<file path="config.mk">
export PLATFORM = ihp-sg13g2
export DESIGN_NAME = uart_frame_decoder
export DESIGN_NICKNAME = d
export VERILOG_FILES = /design/src/rtl/uart_frame_pkg.sv /design/src/rtl/uart_frame_timeout.sv /design/src/rtl/uart_frame_decoder.sv
export SDC_FILE = /design/constraint.sdc
export NUM_CORES = 1
export LEC_CHECK = 0
export BUFFER_PORTS_ARGS = -buffer_cell sg13g2_buf_2
export CAP_MARGIN = 20
export CORE_MARGIN = 20
export CORE_UTILIZATION = 51
export DETAILED_ROUTE_END_ITERATION = 8
export PLACE_DENSITY = 0.76
export SLEW_MARGIN = 20
export SYNTH_ARGS = -nofsm -noshare
export SYNTH_HDL_FRONTEND = slang
export SYNTH_SLANG_ARGS = --single-unit
</file>
<file path="constraint.sdc">
create_clock -name clk -period 1.2 [get_ports clk]
set_input_delay 0.24 -clock clk [delete_from_list [all_inputs] [get_ports clk]]
set_output_delay 0.24 -clock clk [all_outputs]
set_load 0.01 [all_outputs]
</file>
<file path="src/rtl/uart_frame_pkg.sv">
// Shared frame constants and decoder state encoding for the UART control-frame decoder.
package uart_frame_pkg;

    localparam logic [7:0] HDR0_BYTE = 8'hAA;
    localparam logic [7:0] HDR1_BYTE = 8'hA5;
    localparam logic [7:0] TAIL_BYTE = 8'hFF;

    typedef enum logic [2:0] {
        IDLE  = 3'd0,
        HDR1  = 3'd1,
        ADDR  = 3'd2,
        DATA  = 3'd3,
        CKSUM = 3'd4,
        TAIL  = 3'd5
    } state_t;

endpackage

</file>
<file path="src/rtl/uart_frame_timeout.sv">
// Inter-byte silence counter: expire pulses after TIMEOUT_CYC enabled cycles without a clear.
module uart_frame_timeout #(
    parameter int TIMEOUT_CYC = 100000
) (
    input  logic clk,
    input  logic n_reset,
    input  logic clear,
    input  logic enable,
    output logic expire
);

    localparam int CW = $clog2(TIMEOUT_CYC);

    logic [CW-1:0] cnt;

    // clear wins over expiry so a byte landing on the last cycle is never lost
    assign expire = enable && !clear && (cnt == CW'(TIMEOUT_CYC - 1));

    always_ff @(posedge clk or negedge n_reset) begin
        if (!n_reset)
            cnt <= '0;
        else if (clear || expire || !enable)
            cnt <= '0;
        else
            cnt <= cnt + 1'b1;
    end

endmodule

</file>
<file path="src/rtl/uart_frame_decoder.sv">
// Decodes AA A5 ADDR DATA [CKSUM] FF frames into per-channel control words.
// Define UART_FRAME_CKSUM_EN to require a (ADDR+DATA) mod 256 checksum byte before TAIL.
module uart_frame_decoder
    import uart_frame_pkg::*;
#(
    parameter int NUM_CH      = 4,
    parameter int CTRL_W      = 4,
    parameter int TIMEOUT_CYC = 100000
) (
    input  logic                     clk,
    input  logic                     n_reset,
    input  logic [7:0]               rx_data,
    input  logic                     rx_done,
    output logic [NUM_CH*CTRL_W-1:0] ctrl,
    output logic                     ctrl_valid,
    output logic [NUM_CH-1:0]        ch_upd,
    output logic                     frame_err
);

`ifdef UART_FRAME_CKSUM_EN
    localparam int DW = 8;
`else
    localparam int DW = CTRL_W;
`endif

    state_t state, state_nxt;
    logic   rx_done_q;
    logic   accept;
    logic   expire;
    logic   wr, err;
    logic [7:0]    addr_q, addr_nxt;
    logic [DW-1:0] data_q, data_nxt;
    logic [NUM_CH-1:0]             upd_nxt;
    logic [NUM_CH-1:0][CTRL_W-1:0] ctrl_q;

    // a held strobe counts once: only the low-to-high transition accepts a byte
    assign accept = rx_done && !rx_done_q;
    assign ctrl   = ctrl_q;

    uart_frame_timeout #(.TIMEOUT_CYC(TIMEOUT_CYC)) u_timeout (
        .clk     (clk),
        .n_reset (n_reset),
        .clear   (accept || (state == IDLE)),
        .enable  (state != IDLE),
        .expire  (expire)
    );

    always_comb begin
        state_nxt = state;
        addr_nxt  = addr_q;
        data_nxt  = data_q;
        wr        = 1'b0;
        err       = 1'b0;
        if (expire) begin
            err       = 1'b1;
            state_nxt = IDLE;
        end else if (accept) begin
            case (state)
                IDLE: if (rx_data == HDR0_BYTE) state_nxt = HDR1;
                HDR1: begin
                    if (rx_data == HDR1_BYTE)      state_nxt = ADDR;
                    else if (rx_data != HDR0_BYTE) state_nxt = IDLE;
                end
                ADDR: begin
                    addr_nxt = rx_data;
                    if (rx_data >= 8'(NUM_CH)) begin
                        err       = 1'b1;
                        state_nxt = IDLE;
                    end else begin
                        state_nxt = DATA;
                    end
                end
                DATA: begin
                    data_nxt = rx_data[DW-1:0];
`ifdef UART_FRAME_CKSUM_EN
                    state_nxt = CKSUM;
`else
                    state_nxt = TAIL;
`endif
                end
`ifdef UART_FRAME_CKSUM_EN
                CKSUM: begin
                    if (rx_data == 8'(addr_q + 8'(data_q))) begin
                        state_nxt = TAIL;
                    end else begin
                        err       = 1'b1;
                        state_nxt = IDLE;
                    end
                end
`endif
                TAIL: begin
                    if (rx_data == TAIL_BYTE) wr  = 1'b1;
                    else                      err = 1'b1;
                    state_nxt = IDLE;
                end
                default: state_nxt = IDLE;
            endcase
        end
    end

    always_comb begin
        upd_nxt = '0;
        for (int k = 0; k < NUM_CH; k++)
            upd_nxt[k] = wr && (addr_q == 8'(k));
    end

    always_ff @(posedge clk or negedge n_reset) begin
        if (!n_reset) begin
            state      <= IDLE;
            rx_done_q  <= 1'b0;
            addr_q     <= '0;
            data_q     <= '0;
            ctrl_q     <= '0;
            ctrl_valid <= 1'b0;
            ch_upd     <= '0;
            frame_err  <= 1'b0;
        end else begin
            state      <= state_nxt;
            rx_done_q  <= rx_done;
            addr_q     <= addr_nxt;
            data_q     <= data_nxt;
            ctrl_valid <= wr;
            ch_upd     <= upd_nxt;
            frame_err  <= err;
            for (int k = 0; k < NUM_CH; k++)
                if (upd_nxt[k]) ctrl_q[k] <= data_q[CTRL_W-1:0];
        end
    end

endmodule
</file>
==> Yosys cells after proc, flatten, opt, wreduce, memory -nomap -nowiden <==
Cells that the tools add are included.
{ "word_totals": {"output_inout_bits": 22, "inputBits": 11, "wordCells": 66, "reg_bits": 55} }
{ "op_classes": {"n_addsub": 1, "n_reduce_logical": 20, "n_eq_ne": 14, "order_cmp": 1, "n_mux": 17, "bitwise_logic": 1} }
{ "op_table": {"columns": ["op", "n"], "rows": [
  ["$eq A8 B8 Y1 const B", 3],
  ["$add A17 B1 Y17 const B", 1],
  ["$eq A17 B17 Y1 const B", 1],
  ["$mux W17", 1],
  ["$eq A8 B2 Y1 const B", 2],
  ["$mux W3", 5],
  ["$pmux W3 S4", 1],
  ["$reduce_and A3 Y1", 3],
  ["$eq A8 B1 Y1 const B", 1],
  ["$ge A8 B3 Y1 const B", 1],
  ["$logic_not A8 Y1", 1],
  ["$mux W1", 8],
  ["$ne A8 B8 Y1 const B", 1],
  ["$logic_and A1 B1 Y1", 7],
  ["$eq A3 B2 Y1 const B", 2],
  ["$ne A4 B3 Y1 const B", 1],
  ["$eq A3 B1 Y1 const B", 1],
  ["$eq A3 B3 Y1 const B", 1],
  ["$logic_not A1 Y1", 3],
  ["$logic_not A3 Y1", 1],
  ["$logic_or A1 B1 Y1", 3],
  ["$ne A3 B1 Y1 const B", 1],
  ["$reduce_bool A3 Y1", 1],
  ["$mux W2", 1],
  ["3 further kinds", 3]
]} }

==> Depth between registers and ports, before layout <==
Gate-level depths: netlist of the first run.
{ "logic_depth": {"ltp_word": 9, "ltp_mapped": 8, "depth_no_buf": 6} }

==> Hierarchy <==
From an unflattened synthesis of the first run, not the netlist that was laid out.
{ "unflattened": {"cells_unflattened": 220, "area_unflattened_um2": 4635.8} }
{ "modules_own_cells": {"columns": ["module", "seq_area_each_um2", "area_per_inst_um2", "cells_each", "n_inst"], "rows": [
  ["uart_frame_decoder", 1861.6, 3020.9, 132, 1],
  ["uart_frame_timeout", 832.8, 1614.8, 88, 1]
]} }

==> Least setup slack after synthesis of the first run <==
OpenSTA, ideal clock, no wires.
{ "synth_timing": {"path_type": "register to register", "startpoint": "register u_timeout.cnt[0]", "endpoint": "register u_timeout.cnt[16]", "path_stages_with_launch": 8, "arrival_time_ns": 1.114, "required_time_ns": 1.076, "setup_slack_ns": -0.038, "period_less_slack_ns": 1.238, "setup_ns": 0.124, "n_path_buf": 1, "path_cell_list": "dfrbpq_1 > and4_1 > and4_1 > buf_2 > and3_1 > nand4_1 > xor2_1 > nor2_1"} }
{ "synth_between": {"elab_chain_cells": 5, "word_cells_on_any_way": 6} }
{ "synth_rtl": {"columns": ["element", "line", "text"], "rows": [
  ["start: declaration", "uart_frame_timeout.sv:14", "logic [CW-1:0] cnt;"],
  ["start signal: assignment", "uart_frame_timeout.sv:25", "cnt <= cnt + 1'b1;"],
  ["parallel branches: the longest is 4 deep, another holds $add A17 B1 Y17", null, null],
  ["$mux W17 *", "uart_frame_timeout.sv:22", "else if (clear || expire || !enable)"]
]} }
Every way passes the cells marked *.
A chain may end at the register's enable or synchronous reset.

==> Final worst setup path of the first run <==
{ "layout_timing": {"startpoint": "register u_timeout.cnt[3]", "endpoint": "register state[0]"} }
{ "layout_between": {"elab_chain_cells": 4, "word_cells_on_any_way": 7} }
{ "layout_rtl": {"columns": ["element", "line", "text"], "rows": [
  ["$eq A17 B17 Y1 *", "uart_frame_timeout.sv:17", "assign expire = enable && !clear && (cnt == CW'(TIMEOUT_CYC - 1));"],
  ["$logic_and A1 B1 Y1 *", "uart_frame_timeout.sv:17", null],
  ["$ne A4 B3 Y1 (no source line) (tied with other cells)", null, null],
  ["$reduce_and A3 Y1 (no source line)", null, null],
  ["end signal: assignment", "uart_frame_decoder.sv:118", "state <= state_nxt;"],
  ["end: declaration", "uart_frame_decoder.sv:26", "state_t state, state_nxt;"]
]} }
Mark *: on every way between the ends. The rest lies on a longest branch, timed or not.

==> results.toml, run 1 <==
[outcome]
status = "finished, final reports clean"

[global_route]
grt_overflow = 0
first_global_vias = 1896
grt_max_degree = 9
antenna_found_initial = 0
grt_pass1_wl_um = 11170
use_metal2_pct = 14.44
busiest_layer = "Metal2"
metal3_usage_pct = 9.093
grt_use_metal4_pct = 0
grt_use_total_pct = 5.719

[final_layout]
final_cell_mix = "dfrbpq_1, buf_2, buf_1, mux2_1, nor2_1"
drive_gt1_share_pct = 21.84
insertedDiodeCount = 0
nNetsFinal = 305
final_common_cell = "dfrbpq_1"
syn_to_final_growth_pct = 18.96
instances_no_fill = 293

[clocking]
clk_transition_reported_paths_ns = 0.05
cts_root_buf = "buf_4"
cts_sinks = 55
cts_htree_levels = 3
clk_latency_ns = 0.24
cts_tree = "done"
cts_buffers = 9
cts_buffer_depth = 2

[drt]
via_per_inst = 5.891
drt_pre_antenna_iters = 4
drc = 0
num_vias = 1726
drt_iter0_drc = 68
wl_um = 6918
wl_per_cell_um = 23.61
ant_nets = 0

[logic_synthesis]
netlist_area_um2 = 4384
ys_types = 27
syn_area_per_cell_um2 = 21.59
seq_area_frac_synth_pct = 61.47
synth_nets = 214
synthTopCellsByArea = "dfrbpq_1, mux2_1, nor2_1"
synth-seq-cells = 55
synth_top_area_share_pct = 61.47
ys_warn_count = 1
synth_top_area_cell = "dfrbpq_1"
syn_inst = 203

[placement]
dp_cells = 280
dp_slack_ns = -0.08191
hpwl_um = 5359
gp_congestion = 0.5035
io_buffers = 32

[timing]
final.min_clock_period_ns = 1.140
rsz0062_at_grt = "yes"
hold_slack_ns = 0.09313
fin_skew_ns = 0.004935
tightest_slew_ns = 0.2117
fin_setup_tns_ns = 0
hold_viol = 0
setup_ws_ns = 0.06004
slew_headroom_pct = 91.56
fanout_violations = 0
slew_violations = 0
fmax_ghz = 0.8772
setup_viol = 0
timing.final.crit_share_pct = 95.00

[min_path]
min_path_type = "input port to flop"

[floorplan]
die_w_um = 132.7
initial_core_util_pct = 54.71
num_rows = 23
die_h_um = 132.7
n_tap_cell = 0
die_area_um2 = 17610
core_area_um2 = 8012
io_pins = 33

[worst_setup_path]
start_kind = "flop"
worst-setup-path-type = "flop to flop"
critPathRequiredTime_ns = 1.32
cp_max_fo = 4
arrival_ns = 1.26
endpoint_kind = "flop"

[power_and_ir_drop]
ir_worst_vdd_mv = 7.605
power_leakage_nw = 204.3
p_per_area_nw_per_um2 = 640.4
power_mw = 3.339

[job]
drv_cap = 0
## per-layer routing
| layer | routed length (um) | vias up |
|---|---|---|
| Metal1 | - | 927 |
| Metal3 | 3179 | 10 |
| Metal5 | 0 | - |
| Metal4 | 69 | 0 |
| Metal2 | 3669 | 789 |
## sequential cells by signal (all words and copies together), names as in the netlist
name	cells
u_timeout.cnt	17
ctrl	16
addr_q	8
ch_upd	4
data_q	4
state	3
ctrl_valid	1
frame_err	1
rx_done_q	1
## cell families (layout without fill, tap and decap cells)
| family | count (synthesis) | count (layout) | share of synthesized area, % |
|---|---|---|---|
| AND/OR/NAND/NOR | 86 | 86 | 17.72 |
| multiplexers | 29 | 29 | 12.00 |
| flip-flops | 55 | 55 | 61.47 |
| XOR/XNOR | 16 | 16 | 5.298 |
| AO/OA/AOI/OAI | 8 | 8 | 1.901 |
| buffers and inverters | 9 | 99 | 1.614 |
## worst paths after layout
check | startpoint | endpoint | slack [ns] | depth (start not counted)
setup / recovery | u_timeout.cnt[3] | state[0] | 0.06 | 6
hold / removal | rx_done | rx_done_q | 0.09 | 1
setup reg to reg | u_timeout.cnt[3] | state[0] | 0.06 | 6
hold reg to reg | state[2] | state[2] | 0.32 | 2
max in group asynchronous | n_reset | u_timeout.cnt[15] | 0.62 | 3
min in group asynchronous | n_reset | ctrl[12] | 0.25 | 1
## layout make-up
cell class / instances / area (um2)
inverters: 4 / 23.59
flip-flops and latches: 55 / 2698
clock buffers: 9 / 130.6
clock inverters: 1 / 5.443
repair buffers: 85 / 718.5
fillers: 378 / 2798
multi-input cells: 139 / 1638
## synth_stat cells
cell type / n
mux2_1: 29
a221oi_1: 1
nor2b_1: 6
a22oi_1: 3
buf_1: 1
o21ai_1: 2
dfrbpq_1: 55
a21oi_1: 2
xnor2_1: 5
nor4_1: 1
buf_4: 1
nand2_1: 14
nor3_2: 2
xor2_1: 11
nand4_1: 5
or4_1: 2
nand3_1: 7
nand3b_1: 2
buf_2: 3
nand2b_1: 4
or2_1: 2
and3_1: 2
and2_1: 3
nor3_1: 8
and4_1: 3
nor2_1: 25
inv_1: 4
## per-stage QoR
step,util [%],area (um2)
global route,65.08,5215
CTS,64.42,5162
floorplan,-,4384
global placement,62.73,5026
detailed placement,62.73,5026
finish,65.08,5215
## worst max-delay path, stage by stage (launching register included)
cell and delay (ns):
dfrbpq_2 0.20, and4_1 0.19, nand3_1 0.07, or4_1 0.28, a221oi_1 0.16, nor2_1 0.07, nor2_1 0.05
## what timing repair did
item                                    4_1_cts  5_1_grt
setup buffers                                 0        4
hold buffers                                  0        0
endpoints found under the setup margin        0       32
resized for setup                             0        8
## where the power goes
group | total (mW) | internal [mW] | switching (mW)
Sequential | 2.53 | 2.51 | 0.0188
Combinational | 0.159 | 0.0681 | 0.0912
Clock | 0.652 | 0.279 | 0.372
Total | 3.34 | 2.86 | 0.482
(Power assumes the default switching activity.)
==> inputs of run 2 (changes only) <==
--- a/config.mk
+++ b/config.mk
@@ -8,10 +8,11 @@
 export BUFFER_PORTS_ARGS = -buffer_cell sg13g2_buf_2
 export CAP_MARGIN = 20
 export CORE_MARGIN = 20
-export CORE_UTILIZATION = 51
+export CORE_UTILIZATION = 52
 export DETAILED_ROUTE_END_ITERATION = 8
-export PLACE_DENSITY = 0.76
+export PLACE_DENSITY = 0.77
 export SLEW_MARGIN = 20
 export SYNTH_ARGS = -nofsm -noshare
 export SYNTH_HDL_FRONTEND = slang
+export SYNTH_HIERARCHICAL = 1
 export SYNTH_SLANG_ARGS = --single-unit
==> run 2 against run 1 <==
  * The run now ends with setup timing unresolved
  * Routed wire length up 16%
  * Clock power up 9.2%
  * Register-to-register slack worse by 0.12 ns
  * Sequential power up 8%
  * Global-route usage up 0.38 points
  * Final cell count up 16%
  * Synthesized cell count up 8.4%
  * Hold slack better by 0.091 ns
  * Critical path type unchanged
  * Largest power group unchanged
==> results.toml, run 2 <==
[outcome]
status = "finished with violations"
violations = "setup timing"

[final_layout]
syn_to_final_growth_pct = 24.74
final_common_cell = "buf_1"
insertedDiodeCount = 0
largest_reg_flops = 17
postLayoutCoreUtil_pct = 67.75
regMostFlops = "u_timeout/cnt"
nNetsFinal = 345
drive_gt1_share_pct = 25.66
final_cell_mix = "buf_1, dfrbpq_1, buf_2, mux2_1, nor2_1"

[clocking]
cts_hold_buf = 0
cts_htree_levels = 3
clk_transition_reported_paths_ns = 0.05
cts_sinks = 55
clk_latency_ns = 0.24
cts_buffer_depth = 2
cts_tree = "done"
cts_buffers = 9
cts_root_buf = "buf_4"

[logic_synthesis]
ys_types = 32
ys.flop_type = "dfrbpq_1"
synth_nets = 231
syn_inst = 220
synth-seq-cells = 55
netlist_area_um2 = 4636
synth.most_common_cell = "dfrbpq_1"
synth_top_area_share_pct = 58.12
synthTopCellsByArea = "dfrbpq_1, mux2_1, nand4_1"
synthTopCellsByCount = "dfrbpq_1, mux2_1, nor2_1"
syn_area_per_cell_um2 = 21.07
seq_area_frac_synth_pct = 58.12
synth_top_area_cell = "dfrbpq_1"
ys_warn_count = 4

[timing]
hold_viol = 0
final.min_clock_period_ns = 1.261
rsz0062_at_grt = "yes"
timing.final.crit_share_pct = 105.0
fanout_violations = 0
setup_ws_ns = -0.06058
setup_viol = 24
tightest_slew_ns = 0.2417
fin_skew_ns = 0.009328
fmax_ghz = 0.7933
slew_headroom_pct = 90.36
slew_violations = 0

[drt]
wl_um = 8006
via_per_inst = 5.950
ant_nets = 0
num_vias = 2017
drc = 0
wl_per_cell_um = 23.62
drt_iter0_drc = 95
drt_pre_antenna_iters = 4

[placement]
gp_congestion = 0.4608
io_buffers = 32
hpwl_um = 5836

[power_and_ir_drop]
ir_worst_vdd_mv = 5.098
power_leakage_nw = 208.0
power_mw = 3.693
p_per_area_nw_per_um2 = 638.6

[global_route]
antenna_found_initial = 0
grt_overflow = 0
first_global_vias = 2106
grt_use_total_pct = 6.102
grt_max_degree = 9
grt_pass1_wl_um = 12410

[floorplan]
num_rows = 24
die_area_um2 = 18070
initial_core_util_pct = 54.32
die_h_um = 134.4
core_area_um2 = 8535
n_tap_cell = 0
io_pins = 33
die_w_um = 134.4

[worst_setup_path]
cp_max_fo = 5
critPathRequiredTime_ns = 1.32
cpMostUsedCell = "nand4_1"
start_kind = "flop"
worst-setup-path-type = "flop to flop"
endpoint_kind = "flop"
arrival_ns = 1.38
crit_path_top_delay_cell = "dfrbpq_1"
cp_cell_sequence = "nor2b_1 -> nand4_1 -> nor3_2 -> nor4_2 -> buf_2 -> nand4_1 -> buf_4 -> mux2_1"
cpPeakStageDelay_ns = 0.20

[job]
drv_cap = 0

[min_path]
min_path_type = "input port to flop"
## run 2: routing by layer
layer / wire, um / vias to the layer above / track usage [%]
Metal4: 255 / 2 / 0
Metal2: 4379 / 896 / 15.80
Metal3: 3353 / 48 / 9.415
Metal1: - / 1071 / -
Metal5: 18 / - / 0
## run 2: cells by family after synthesis
| family | after synthesis | share of synthesized area [%] |
|---|---|---|
| AOI/OAI and AO/OA | 16 | 3.248 |
| xor gates and xnor gates | 14 | 4.384 |
| buffers and inverters | 11 | 2.544 |
| DFF | 55 | 58.12 |
| muxes | 28 | 11.00 |
| and+or+nand+nor | 96 | 20.70 |
## run 2: final cells by class
cell class | instances | area [um2]
clock buffer | 15 | 174.2
inverter | 7 | 52.62
timing repair buffer | 107 | 967.1
sequential | 55 | 2700
multi-input combinational | 154 | 1883
fill | 389 | 2752
clock inverter | 1 | 5.443
## run 2: worst paths after layout
kind,startpoint,to,slack (ns),depth (start not counted)
min in group asynchronous,n_reset,addr_q[7],0.25,1
worst min-delay path,rx_done,rx_done_q,0.18,2
worst min register to register,ctrl[12],ctrl[12],0.32,1
worst max register to register,u_timeout/cnt[16],ctrl[15],-0.06,8
worst max-delay path,u_timeout/cnt[16],ctrl[15],-0.06,8
max in group asynchronous,n_reset,u_timeout/cnt[8],0.66,3
## run 2: timing repair
action | in CTS | in global routing
gates resized for setup | 4 | 21
endpoints found under the setup margin | 26 | 39
pin swaps | 4 | 4
setup buffers | 9 | 7
## run 2: per-stage QoR
step,hold WS [ns],setup slack (ns),instance area (um2),TNS (ns),cells
after floorplan,0.2722,-0.1672,4652,-3.009,220
after global placement,0.3042,-0.06774,5387,-1.120,310
after detailed placement,0.3089,-0.1143,5387,-1.724,310
after CTS,0.1673,-0.05333,5657,-0.5270,334
after global routing,0.1589,-0.1067,5782,-2.182,339
final,0.1837,-0.06058,5782,-0.6733,339
## run 2: power by group
| part | internal, mW | switching [mW] |
|---|---|---|
| logic | 0.127 | 0.128 |
| clock network | 0.335 | 0.377 |
| registers | 2.64 | 0.0830 |
## run 2: worst max-delay path, delay by kind of cell (launching register included)
family,cells,cell delay [ns]
AND/OR/NAND/NOR,5,0.55
buffers and inverters,2,0.22
flip-flops,1,0.20
multiplexers,1,0.16
==> inputs of run 3 (changes only) <==
--- a/config.mk
+++ b/config.mk
@@ -7,6 +7,7 @@
 export LEC_CHECK = 0
 export BUFFER_PORTS_ARGS = -buffer_cell sg13g2_buf_2
 export CAP_MARGIN = 20
+export CORE_ASPECT_RATIO = 1.75
 export CORE_MARGIN = 20
 export CORE_UTILIZATION = 52
 export DETAILED_ROUTE_END_ITERATION = 8
==> constraint.sdc (replaced) <==
create_clock -name clk -period 1.11 [get_ports clk]
set_input_delay 0.222 -clock clk [delete_from_list [all_inputs] [get_ports clk]]
set_output_delay 0.222 -clock clk [all_outputs]
set_load 0.01 [all_outputs]
==> run 3 against run 2 <==
  * The flow still finishes with violations (setup timing)
  * Utilization grew 2.5 points
  * Count of clock-buffer cells in the layout did not move
  * Die area up 1.6%
  * First-iteration DRC count is 4.2% higher
  * Routed wire length grew 8.9%
  * Clock power grew 9.4%
  * Via count is 7.0% higher
  * Global-route usage increased by 0.57 points
  * Cell area increased by 4.4%
  * Sequential power grew 8.1%
  * Critical path type unchanged
==> results.toml, run 3 (synthesized netlist as in run 2, its figures left out) <==
[worst_setup_path]
crit_path_top_delay_cell = "dfrbpq_1"
crit_family = "simple AND/OR/NAND/NOR gates"
arrival_ns = 1.43
critPathRequiredTime_ns = 1.22
reg2regPathDepth = 8
start_kind = "flop"
cp.buffers_inverters = 2
cp.depth = 8
worst-setup-path-type = "flop to flop"
cp_max_fo = 5
cp_cell_sequence = "nor3_1 -> nand3_1 -> nor3_2 -> nor4_2 -> buf_2 -> nand4_1 -> buf_4 -> mux2_1"
cpPeakStageDelay_ns = 0.20
endpoint_kind = "flop"

[drt]
num_vias = 2159
wl_metal4_um = 356
drc = 0
drt-metal2-wl_um = 5228
drt_pre_antenna_iters = 4
wl_per_cell_um = 24.83
routed-wl-metal3_um = 3130
ant_nets = 0
wl_um = 8715
drt_iter0_drc = 99
via_per_inst = 6.151

[floorplan]
die_h_um = 164.9
num_rows = 32
io_pins = 33
initial_core_util_pct = 53.95
die_area_um2 = 18370
die_w_um = 111.4
core_area_um2 = 8593
n_tap_cell = 0

[clocking]
cts_htree_levels = 3
cts_tree = "done"
cts_buffers = 9
cts_root_buf = "buf_4"
clk_latency_ns = 0.23
cts_buffer_depth = 2
cts_sinks = 55
clk_transition_reported_paths_ns = 0.05

[timing]
rsz0062_at_grt = "yes"
fin_skew_ns = 0.008973
fin_setup_tns_ns = -6.184
tightest_slew_ns = 0.2235
fanout_violations = 0
setup_viol = 53
slew_headroom_pct = 91.09
final.min_clock_period_ns = 1.318
fmax_ghz = 0.7587
hold_viol = 0
timing.final.crit_share_pct = 118.7
setup_ws_ns = -0.2080
slew_violations = 0

[placement]
gp_congestion = 0.4905
hpwl_um = 6178
io_buffers = 32
dp_cells = 319

[global_route]
grt_pass1_wl_um = 13270
grt_use_total_pct = 6.677
grt_overflow = 0
first_global_vias = 2109
antenna_found_initial = 0
grt_max_degree = 9

[outcome]
violations = "setup timing"
status = "finished with violations"

[final_layout]
largest_reg_flops = 17
syn_to_final_growth_pct = 30.18
instances_no_fill = 351
drive_gt1_share_pct = 30.48
insertedDiodeCount = 0
final_cell_mix = "buf_1, dfrbpq_1, buf_2, mux2_1, nand4_1"
nNetsFinal = 357
final_common_cell = "buf_1"
regMostFlops = "u_timeout/cnt"

[power_and_ir_drop]
p_per_area_nw_per_um2 = 671.7
power_leakage_nw = 201.2
ir_worst_vdd_mv = 10.18

[min_path]
min_path_type = "input port to flop"
min_path_cells = 1

[job]
drv_cap = 0
run 3: cell count changes in the layout (fill, tap and decap cells not counted), moves of 2 or more:
cell	before	now
nor2_2	2	11
buf_1	60	66
nor2_1	22	13
dfrbpq_2	3	6
a21oi_1	5	3
dfrbpq_1	52	49
buf_8	5	10
a21oi_2	1	3
run 3: worst paths after layout:
check                                      start               end  slack, ns
worst max-delay path            u_timeout/cnt[8]           ctrl[9]      -0.21
worst min-delay path                     rx_done         rx_done_q       0.09
worst max register to register  u_timeout/cnt[8]           ctrl[9]      -0.21
worst min register to register           ctrl[6]           ctrl[6]       0.32
max in group asynchronous                n_reset  u_timeout/cnt[7]       0.56
min in group asynchronous                n_reset  u_timeout/cnt[1]       0.25
run 3: final cells by class:
type / count / area [um2]
clock buffers: 15 / 174.2
clock inverters: 1 / 5.443
fillers: 388 / 2558
inverters: 7 / 52.62
multi-input cells: 154 / 1923
flip-flops and latches: 55 / 2705
repair buffers: 119 / 1174
run 3: metal layers:
layer / vias up / global-route usage [%] / part of all wire (%)
Metal5: - / 0 / 0
Metal4: 0 / 0 / 4.1
Metal3: 89 / 8.302 / 36
Metal2: 980 / 20.13 / 60
Metal1: 1090 / - / -
run 3: timing repair:
action | in CTS | in global routing
endpoints found under the setup margin | 42 | 54
hold buffers | 0 | 0
resized for setup | 14 | 37
pin swaps | 6 | 13
setup buffers | 15 | 9
run 3: where the power goes:
part | switching [mW] | internal [mW]
registers | 0.0926 | 2.86
clock network | 0.417 | 0.362
logic | 0.154 | 0.169
run 3: worst register-to-register path, stage delays in order, from the launching register on:
cell	delay [ns]
dfrbpq_1	0.20
nor3_1	0.17
nand3_1	0.18
nor3_2	0.17
nor4_2	0.06
buf_2	0.11
nand4_1	0.05
buf_4	0.11
mux2_1	0.16
run 3: metrics by stage:
stage / setup WS (ns) / hold WS, ns / power, mW / instance area, um2 / utilization, %
after floorplan: -0.2392 / 0.2542 / 3.114 / 4654 / -
after global placement: -0.1547 / 0.3086 / 3.247 / 5485 / 63.83
after detailed placement: -0.1902 / 0.3089 / 3.261 / 5485 / 63.83
after CTS: -0.1580 / 0.08106 / 4.038 / 5831 / 67.86
after global routing: -0.2756 / 0.06971 / 4.187 / 6035 / 70.23
final: -0.2080 / 0.09102 / 4.053 / 6035 / 70.23
